--- src/rtl/multdiv_seq.sv ---
// ============================================================================
//  Module      : multdiv_seq
//  Description : Sequential signed 32-bit multiplier (radix-2 Booth) and
//                restoring divider with start/abort and a one-cycle ready.
//  Revision    : 1.0 - initial release
// ============================================================================
`default_nettype none

module multdiv_seq (
    input  logic        clock,
    input  logic        reset,
    input  logic [31:0] data_operandA,
    input  logic [31:0] data_operandB,
    input  logic        ctrl_MULT,
    input  logic        ctrl_DIV,
    output logic [31:0] data_result,
    output logic        data_exception,
    output logic        data_resultRDY
);

    typedef enum logic [1:0] {
        ST_IDLE = 2'd0,
        ST_MUL  = 2'd1,
        ST_DIV  = 2'd2,
        ST_DONE = 2'd3
    } state_t;

    localparam logic [5:0]  C_ITERS   = 6'd32;
    localparam logic [31:0] C_INT_MIN = 32'h8000_0000;
    localparam logic [31:0] C_NEG_ONE = 32'hFFFF_FFFF;

    state_t      r_state;
    state_t      w_state_nxt;
    logic [5:0]  r_count;

    // Booth register: [64:33] product high, [32:1] product low, [0] q(-1)
    logic [31:0] r_mcand;
    logic [64:0] r_prod;

    logic [31:0] r_divisor;
    logic [31:0] r_rem;
    logic [31:0] r_quo;
    logic        r_neg;
    logic        r_div_zero;
    logic        r_div_ovf;

    logic        w_start_mul;
    logic        w_start_div;
    logic        w_last;

    logic [32:0] w_mcand_ext;
    logic [32:0] w_booth_addend;
    logic [32:0] w_booth_sum;
    logic [64:0] w_prod_nxt;
    logic [63:0] w_product;
    logic        w_mul_ovf;

    logic [31:0] w_abs_a;
    logic [31:0] w_abs_b;
    logic [32:0] w_div_shift;
    logic [32:0] w_div_diff;
    logic        w_div_ge;
    logic [31:0] w_quo_final;

    // Multiply takes priority when both start strobes are present
    assign w_start_mul = ctrl_MULT;
    assign w_start_div = ctrl_DIV & ~ctrl_MULT;
    assign w_last      = (r_count == C_ITERS);

    // ------------------------------------------------------------------
    // Booth step: 33-bit add keeps the true sign for the arithmetic shift
    // ------------------------------------------------------------------
    assign w_mcand_ext = {r_mcand[31], r_mcand};

    always_comb begin
        w_booth_addend = 33'd0;
        case (r_prod[1:0])
            2'b01:   w_booth_addend = w_mcand_ext;
            2'b10:   w_booth_addend = 33'd0 - w_mcand_ext;
            default: w_booth_addend = 33'd0;
        endcase
    end

    assign w_booth_sum = {r_prod[64], r_prod[64:33]} + w_booth_addend;
    assign w_prod_nxt  = {w_booth_sum, r_prod[32:1]};
    assign w_product   = r_prod[64:1];
    assign w_mul_ovf   = ~((&w_product[63:31]) | ~(|w_product[63:31]));

    // ------------------------------------------------------------------
    // Restoring division step on magnitudes
    // ------------------------------------------------------------------
    assign w_abs_a     = data_operandA[31] ? (32'd0 - data_operandA) : data_operandA;
    assign w_abs_b     = data_operandB[31] ? (32'd0 - data_operandB) : data_operandB;
    assign w_div_shift = {r_rem, r_quo[31]};
    assign w_div_diff  = w_div_shift - {1'b0, r_divisor};
    assign w_div_ge    = ~w_div_diff[32];

    always_comb begin
        w_quo_final = r_neg ? (32'd0 - r_quo) : r_quo;
        if (r_div_zero) begin
            w_quo_final = 32'd0;
        end else if (r_div_ovf) begin
            w_quo_final = C_INT_MIN;
        end
    end

    // ------------------------------------------------------------------
    // State machine
    // ------------------------------------------------------------------
    always_ff @(posedge clock or posedge reset) begin
        if (reset) begin
            r_state <= ST_IDLE;
        end else begin
            r_state <= w_state_nxt;
        end
    end

    always_comb begin
        w_state_nxt = r_state;
        if (w_start_mul) begin
            w_state_nxt = ST_MUL;
        end else if (w_start_div) begin
            w_state_nxt = ST_DIV;
        end else begin
            case (r_state)
                ST_IDLE: w_state_nxt = ST_IDLE;
                ST_MUL:  w_state_nxt = w_last ? ST_DONE : ST_MUL;
                ST_DIV:  w_state_nxt = w_last ? ST_DONE : ST_DIV;
                ST_DONE: w_state_nxt = ST_IDLE;
                default: w_state_nxt = ST_IDLE;
            endcase
        end
    end

    // ------------------------------------------------------------------
    // Datapath and result registers
    // ------------------------------------------------------------------
    always_ff @(posedge clock or posedge reset) begin
        if (reset) begin
            r_count        <= 6'd0;
            r_mcand        <= 32'd0;
            r_prod         <= 65'd0;
            r_divisor      <= 32'd0;
            r_rem          <= 32'd0;
            r_quo          <= 32'd0;
            r_neg          <= 1'b0;
            r_div_zero     <= 1'b0;
            r_div_ovf      <= 1'b0;
            data_result    <= 32'd0;
            data_exception <= 1'b0;
        end else if (w_start_mul) begin
            r_count <= 6'd0;
            r_mcand <= data_operandA;
            r_prod  <= {32'd0, data_operandB, 1'b0};
        end else if (w_start_div) begin
            r_count    <= 6'd0;
            r_divisor  <= w_abs_b;
            r_quo      <= w_abs_a;
            r_rem      <= 32'd0;
            r_neg      <= data_operandA[31] ^ data_operandB[31];
            r_div_zero <= (data_operandB == 32'd0);
            r_div_ovf  <= (data_operandA == C_INT_MIN) && (data_operandB == C_NEG_ONE);
        end else begin
            case (r_state)
                ST_MUL: begin
                    if (w_last) begin
                        data_result    <= w_product[31:0];
                        data_exception <= w_mul_ovf;
                    end else begin
                        r_prod  <= w_prod_nxt;
                        r_count <= r_count + 6'd1;
                    end
                end
                ST_DIV: begin
                    if (w_last) begin
                        data_result    <= w_quo_final;
                        data_exception <= r_div_zero | r_div_ovf;
                    end else begin
                        r_rem   <= w_div_ge ? w_div_diff[31:0] : w_div_shift[31:0];
                        r_quo   <= {r_quo[30:0], w_div_ge};
                        r_count <= r_count + 6'd1;
                    end
                end
                default: begin
                end
            endcase
        end
    end

    assign data_resultRDY = (r_state == ST_DONE);

endmodule

`default_nettype wire
--- config.mk ---
export PLATFORM = ihp-sg13g2
export DESIGN_NAME = multdiv_seq
export DESIGN_NICKNAME = d
export VERILOG_FILES = /design/src/rtl/multdiv_seq.sv
export SDC_FILE = /design/constraint.sdc
export NUM_CORES = 1
export LEC_CHECK = 0
export ABC_CLOCK_PERIOD_IN_PS = 7500
export BUFFER_PORTS_ARGS = -buffer_cell sg13g2_buf_2
export CAP_MARGIN = 20
export CORE_MARGIN = 24
export CORE_UTILIZATION = 42
export DETAILED_ROUTE_END_ITERATION = 10
export GPL_TIMING_DRIVEN = 0
export PLACE_DENSITY = 0.62
export SLEW_MARGIN = 20
export SYNTH_ARGS = -nofsm -noshare
export SYNTH_HDL_FRONTEND = slang
export SYNTH_SLANG_ARGS = --single-unit
--- constraint.sdc ---
create_clock -name clock -period 7.5 [get_ports clock]
set_input_delay 1.125 -clock clock [delete_from_list [all_inputs] [get_ports clock]]
set_output_delay 1.125 -clock clock [all_outputs]
set_load 0.005 [all_outputs]
==> metrics.cfg, run 1 <==
[run_status]
status=complete, no violations

[placed_design]
place_congestion=0.518
hpwl_um=67000
port_buffers=66

[logic_synthesis]
synth_nets=2424
yosys.area_share.simple_pct=23.9
postSynthAreaPerCell_um2=13.6
yosysSeqAreaShare_pct=36.3
mappedNetlistArea_mm2=0.0320
synth_warnings=1
synth_comb_area_leader=simple AND/OR/NAND/NOR gates
synth.mux.area_fraction_pct=1.93
synthCells=2356
ys_seq_elements=237
synth_cell_types=37
synth_xor_area_share_pct=10.3
synth_compound_area_share_pct=17.6

[flow_run]
drv_cap=0

[clock_network]
cts_buffer_depth=3
cts-root-buf=buf_8
htree_levels=3
cts_tree=done
clk_latency_ps=310
clkTransAtPathRegs_ps=30
cts_resized=0
cts_setup_buffers=0
hold_buffers=0
clkSinkCount=237
cts_buffers=39

[routing]
drtAntennaViolNets=0
first_pass_iters=4
first_iter_violations=975
post_drt_wl_per_cell_um=31.0
avgViaCountPerCell=6.49
drcViolationCount=0
wirelength_um=81300
vias=17000

[setup_path]
rr_startpoint=r_mcand[1]
cp.required_ps=7690
r2r_slack_ps=3760
start_kind=input port
endpoint_kind=flip-flop
path_class=in -> reg
crit_arrival_ps=4010
crit_path_max_fanout=4
reg2reg_to=r_prod[64]
rr_worst_depth=24

[floorplanning]
tap_cells=0
start_util_pct=42.7
dieArea_mm2=0.105
placeableCoreArea_mm2=0.0750
die_x_um=324
rows=72
io_pins=102
die_h_um=324

[power_and_ir_drop]
ir_worst_vdd_uv=2400
powerDensity_mw_per_mm2=137
p_leak_uw=2.66
finalPower_uw=4840

[timing]
drv_fanout=0
tightest_slew_ps=375
final-setup-viol-count=0
fmax_ghz=0.262
maxSlewHeadroom_pct=85.0
hold_ws_ps=280
fin_setup_tns_ps=0
drv_slew=0
min_period_ps=3820
finalCritPeriodShare_pct=50.9
fin_skew_ps=16.2
rsz0062_at_grt=no
hold_violations=0

[final_layout]
postLayoutCoreUtil_pct=47.2
fillers=4488
layout_commonest_cell=buf_1
layout-drive-gt1-share_pct=7.79
multiInputGateArea_mm2=0.0172
antenna_cells=0
nets=2687
seq_area_mm2=0.0116
areaGrowthSynthToFinish_pct=10.7
mostFrequentLayoutCells=404 x buf_1, 322 x o21ai_1, 304 x nand2_1

[global_routing]
grt_max_degree=9
grt_pass1_wl_um=122000
gr-usage-all-layers_pct=10.0
antenna_found_initial=0
grt_pass1_vias=16900
grt-ovfl-total=0

[min_path]
hold_end=data_result[3]
hold_depth=2
worstHoldPathType=reg -> reg
min_from=data_result[3]

-- stage by stage --
| step | setup WS (ps) | area (µm²) | cells |
|---|---|---|---|
| after global routing | 3430 | 35400 | 2620 |
| after detailed placement | 3480 | 33700 | 2578 |
| after floorplan | 2160 | 32000 | 2356 |
| after CTS | 3800 | 35400 | 2620 |
| after global placement | 255 | 32600 | 2422 |
| final | 3680 | 35400 | 2620 |
-- cells by family (layout without fill, tap and decap cells) --
family / after synthesis / in the layout
AND/OR/NAND/NOR: 873 / 873
multiplexers: 34 / 34
buffers and inverters: 407 / 671
XOR/XNOR: 228 / 228
AO/OA/AOI/OAI: 577 / 577
flip-flops: 237 / 237
-- final cells by class --
cell class | count | share of cell area (%)
multi-input cells | 1712 | 48.5
flip-flops and latches | 237 | 32.8
plain buffers | 324 | 7.74
repair buffers | 222 | 4.89
clock buffers | 42 | 4.77
inverters | 83 | 1.28
-- routing by layer --
metal	routed length, µm	up-vias	global-route usage [%]
Metal1	-	8579	-
Metal2	38300	7895	22.7
Metal3	39800	531	17.6
Metal4	3210	8	0.330
Metal5	65	-	0
-- cell usage after synthesis (all sizes together) --
| cell type | instances | share of area, % |
|---|---|---|
| nand3b | 6 | 0.24 |
| or3 | 16 | 0.64 |
| buf | 324 | 8.6 |
| and4 | 5 | 0.23 |
| nor2 | 133 | 3.0 |
| xor2 | 93 | 4.2 |
| a21oi | 125 | 3.6 |
| nor4 | 39 | 1.6 |
| nand2 | 305 | 6.9 |
| xnor2 | 135 | 6.1 |
| a221oi | 23 | 1.0 |
| a22oi | 71 | 2.4 |
| nand2b | 71 | 2.0 |
| dfrbpq | 237 | 36 |
| inv | 83 | 1.4 |
| or2 | 19 | 0.54 |
| o21ai | 322 | 9.1 |
| a21o | 36 | 1.4 |
| and3 | 8 | 0.32 |
| nand3 | 71 | 2.0 |
| and2 | 43 | 1.2 |
| nor3 | 60 | 1.8 |
| mux2 | 34 | 1.9 |
| nand4 | 41 | 1.4 |
| or4 | 15 | 0.68 |
| nor2b | 41 | 1.2 |
-- worst max-delay path, stage by stage --
cell	delay (ps)
buf_2	120
nor4_1	250
nand4_1	180
buf_2	130
nor4_2	140
nand2_1	130
or4_1	200
buf_2	90
nor3_1	120
nand2b_1	150
nor3_2	100
nand2b_1	120
nor3_1	160
nand2b_1	170
nor3_1	180
nand2b_1	170
o21ai_1	140
xor2_1	140
o21ai_1	70
mux2_1	120
-- registers in the layout, indices dropped and copies added (netlist names) --
signal          count
r_count             6
r_div_zero          1
data_result        32
r_divisor          32
r_neg               1
r_prod             65
r_state             2
r_rem              32
r_mcand            32
r_div_ovf           1
r_quo              32
data_exception      1
-- power by group --
| group | switching [µW] | internal, µW |
|---|---|---|
| registers | 72.2 | 2010 |
| clock network | 400 | 717 |
| logic | 962 | 677 |
| total | 1430 | 3410 |
-- how the worst max path moves through the flow --
stage	start	endpoint	slack [ps]
after floorplan	reset	data_exception	2160
after global placement	reset	r_prod[38]	260
after detailed placement	data_operandA[2]	r_quo[30]	3480
after CTS	r_mcand[1]	r_prod[64]	3800
after global routing	r_mcand[1]	r_prod[64]	3430
final	data_operandA[2]	r_quo[30]	3680
Power figures use the tool's default switching activity.
==> run 2, diff against run 1 <==
ABC_CLOCK_PERIOD_IN_PS = 3310   (was 7500)
PLACE_DENSITY = 0.64   (was 0.62)
clock period = 3.31 ns   (was 7.5 ns; I/O delays follow)
==> metrics.cfg, run 2 (synthesized netlist as in run 1, its figures left out) <==
[placed_design]
port_buffers=66
hpwl_um=67300
place_congestion=0.528
place_ws_ps=-309

[final_layout]
fillers=4482
postLayoutCoreUtil_pct=49.2
nets=2814
regMostFlops=r_prod
layout_commonest_cell=buf_1
mostFrequentLayoutCells=482 x buf_1, 322 x o21ai_1, 300 x nand2_1
layout-drive-gt1-share_pct=10.8
largest_register_ffs=65
areaGrowthSynthToFinish_pct=15.3
antenna_cells=0

[floorplanning]
dieArea_mm2=0.105
die_h_um=324
die_x_um=324
tap_cells=0
start_util_pct=42.7
rows=72
placeableCoreArea_mm2=0.0750
io_pins=102

[clock_network]
cts_buffer_depth=3
clkTransAtPathRegs_ps=30
cts_tree=done
hold_buffers=0
cts_buffers=39
htree_levels=3
clkSinkCount=237
cts-root-buf=buf_8
clk_latency_ps=310

[timing]
min_period_ps=3350
drv_slew=0
hold_violations=0
fin_setup_tns_ps=-48.0
fmax_ghz=0.298
setup_ws_ps=-43.1
finalCritPeriodShare_pct=101
fin_skew_ps=16.1
tightest_slew_ps=361
final-setup-viol-count=2
maxSlewHeadroom_pct=85.6
rsz0062_at_grt=yes
drv_fanout=0

[flow_run]
drv_cap=0

[global_routing]
gr-usage-all-layers_pct=10.3
grt-ovfl-total=0
grt_pass1_wl_um=125000
grt_max_degree=9
grt_pass1_vias=17100
antenna_found_initial=0

[routing]
wirelength_um=85200
drtAntennaViolNets=0
vias=17900
first_pass_iters=5
post_drt_wl_per_cell_um=31.0
drcViolationCount=0
avgViaCountPerCell=6.53
first_iter_violations=1195

[setup_path]
rr_worst_depth=25
cp.required_ps=3480
start_kind=flip-flop
crit_path_max_fanout=4
crit_start=r_mcand[2]
endpoint_kind=flip-flop
crit_arrival_ps=3530
path_class=reg -> reg
rr_startpoint=r_mcand[2]

[power_and_ir_drop]
p_leak_uw=2.58
powerDensity_mw_per_mm2=310
finalPower_uw=11400
ir_worst_vdd_uv=12600

[run_status]
violations=negative setup slack
status=complete, but fails checks

[min_path]
worstHoldPathType=reg -> reg
min_from=data_result[20]
hold_depth=2

run 2: cell types whose count changed in the layout (fill, tap and decap cells not counted), moves of 9 or more:
cell,before,now
a21oi_1,123,114
a21oi_2,2,11
buf_1,404,482
buf_2,115,142
buf_4,18,28
buf_8,18,29
run 2: what timing repair did:
item	4_1_cts	5_1_grt
setup buffers	90	63
pin swaps	30	83
setup endpoints to repair	29	48
resized for setup	34	82
run 2: final cells by class:
cell class / count / area, µm² / area share (%)
timing repair buffer: 355 / 2980 / 8.09
buffer: 318 / 2750 / 7.45
inverter: 83 / 463 / 1.25
sequential: 237 / 11600 / 31.5
clock buffer: 42 / 1690 / 4.58
multi-input combinational: 1712 / 17400 / 47.1
run 2: report_power, final:
group	internal, µW	switching [µW]
sequential	4570	173
combinational	1840	2310
clock	1620	925
run 2: routing by layer:
layer	share of wire [%]	vias up	wire length [µm]	track usage, %
Metal1	-	8854	-	-
Metal2	49	8381	41400	24.5
Metal3	46	675	39500	17.3
Metal4	4.7	24	3960	0.244
Metal5	0.38	-	323	0.105
run 2: path summary, 6_finish.rpt:
check                           slack [ps]              end
worst max-delay path                   -40       r_prod[64]
worst min-delay path                   280  data_result[20]
worst max register to register         -40       r_prod[64]
worst min register to register         280  data_result[20]
max in group asynchronous             1600       r_prod[52]
min in group asynchronous              790        r_rem[27]
run 2: critical path: stages, from the launching register on:
cell and delay, ps:
dfrbpq_2 180, buf_8 70, nor4_2 140, buf_4 140
buf_8 80, buf_16 60, xnor2_1 90, o21ai_1 120
a221oi_1 180, buf_2 130, a21oi_2 70, a22oi_1 130
or4_1 140, nand4_1 120, buf_2 120, a221oi_1 160
buf_2 130, or3_2 90, a21oi_2 70, a221oi_1 220
a22oi_1 160, buf_1 100, or3_1 150, nand2_2 50
nand4_1 120, a221oi_1 160
run 2: per-stage QoR:
step	cell area (µm²)	std cells	hold slack [ps]
finish	36900	2747	281
global route	36900	2747	293
CTS	36200	2710	284
detailed placement	33700	2579	277
global placement	32600	2422	273
floorplan	32000	2356	263
==> run 3, diff against run 2 <==
REMOVE_ABC_BUFFERS = 1   (was unset)
==> metrics.cfg, run 3 (synthesized netlist as in run 1, its figures left out) <==
[timing]
final-setup-viol-count=0
fin_skew_ps=9.87
fin_setup_tns_ps=0
finalCritPeriodShare_pct=99.9
rsz0062_at_grt=yes
drv_fanout=0
drv_slew=0
tightest_slew_ps=373
maxSlewHeadroom_pct=85.1
fmax_ghz=0.302
min_period_ps=3310
hold_violations=0
setup_ws_ps=3.23

[global_routing]
grt-ovfl-total=0
gr-usage-all-layers_pct=9.01
grt_max_degree=9
grt_pass1_vias=15800
antenna_found_initial=0
grt_pass1_wl_um=112000

[placed_design]
port_buffers=101
hpwl_um=57700
place_ws_ps=-854
place_congestion=0.473

[floorplanning]
rows=72
tap_cells=0
die_h_um=324
start_util_pct=42.7
io_pins=102
die_x_um=324
dieArea_mm2=0.105
placeableCoreArea_mm2=0.0750

[flow_run]
drv_cap=0

[clock_network]
cts_tree=done
cts_buffers=39
cts-root-buf=buf_8
cts_buffer_depth=3
clk_latency_ps=310
hold_buffers=0
htree_levels=3
clkTransAtPathRegs_ps=30
clkSinkCount=237

[setup_path]
endpoint_kind=flip-flop
crit_path_max_fanout=5
start_kind=flip-flop
r2r_slack_ps=3
path_buf_inv=8
rr_worst_depth=25
path_class=reg -> reg
crit_path_max_incr_delay_ps=220
crit_family=simple AND/OR/NAND/NOR gates
cpMaxStageDelayCell=a221oi_1
cp.required_ps=3480
crit_top_cell=buf_2
rr_startpoint=r_mcand[0]
reg2reg_to=r_prod[61]
crit_arrival_ps=3480

[min_path]
hold_end=data_result[11]
min_from=data_result[11]
worstHoldPathType=reg -> reg
hold_depth=2

[routing]
wl_metal2_um=37900
wirelength_um=73800
metal3WireLength_um=31700
drcViolationCount=0
wl_metal4_um=4170
first_pass_iters=5
vias=16700
top_layer=Metal5
post_drt_wl_per_cell_um=29.8
first_iter_violations=1105
drtAntennaViolNets=0
avgViaCountPerCell=6.73

[power_and_ir_drop]
p_leak_uw=2.71
ir_worst_vdd_uv=7310
powerDensity_mw_per_mm2=312

[final_layout]
layout_commonest_cell=o21ai_1
largest_register_ffs=65
regMostFlops=r_prod
nets=2547
layout-drive-gt1-share_pct=9.19
areaGrowthSynthToFinish_pct=7.61
antenna_cells=0
mostFrequentLayoutCells=322 x o21ai_1, 304 x nand2_1, 260 x buf_1

[run_status]
status=complete, no violations

## run 3: cell types whose count changed in the layout (fill, tap and decap cells not counted), sizes merged
cell and delta:
buf -267
## run 3: worst max-delay path by stage
stage / start / end / cells past startpoint
after detailed placement: r_mcand[0] / r_prod[64] / 19
after floorplan: reset / data_exception / 1
after global routing: r_mcand[0] / r_prod[64] / 23
after CTS: r_divisor[13] / r_rem[15] / 22
final: r_mcand[0] / r_prod[61] / 25
after global placement: ctrl_MULT / r_rem[31] / 6
## run 3: where the power goes
part / switching [µW] / internal (µW)
logic: 1790 / 1430
registers: 406 / 4570
clock network: 918 / 1620
## run 3: per-layer routing
metal,track usage [%],vias up
Metal4,0.501,4
Metal2,22.5,7762
Metal3,13.9,610
Metal5,0,-
Metal1,-,8318
## run 3: through the flow
stage               cell area [µm²]  total power [µW]  util, %  hold slack [ps]  instances
floorplan                     29300              7090        -              263       2032
global route                  34400             11200     45.9              299       2480
CTS                           34000             10600     45.3              284       2444
detailed placement            31900              7940     42.5              277       2368
global placement              30200              7780     40.2              272       2133
finish                        34400             10700     45.9              280       2480
## run 3: worst register-to-register path, stage by stage, from the launching register on
cell      delay [ps]
dfrbpq_2         190
buf_8             80
nor4_2           150
buf_2            140
nand4_1          180
buf_2            140
buf_1             70
o21ai_1          110
nand4_1          160
o21ai_1          110
or4_1            130
or4_1             90
nand4_1          110
buf_2            120
a221oi_1         140
buf_2            120
or3_2            100
a21oi_2           70
a221oi_1         220
buf_1            120
a22oi_1           90
buf_2            120
nor3_2            80
xor2_1           140
a22oi_1           90
o21ai_1          120
## run 3: cell type report
| cell class | count | area (µm²) |
|---|---|---|
| inverters | 83 | 454 |
| repair buffers | 406 | 3380 |
| flip-flops and latches | 237 | 11600 |
| clock buffers | 42 | 1690 |
| multi-input cells | 1712 | 17300 |
| fillers | 4548 | 40600 |
## run 3: repair_timing
action,CTS,global route
pin swaps,30,55
resized for setup,27,40
endpoints found under the setup margin,42,45
gates cloned,0,0
setup buffers,38,39
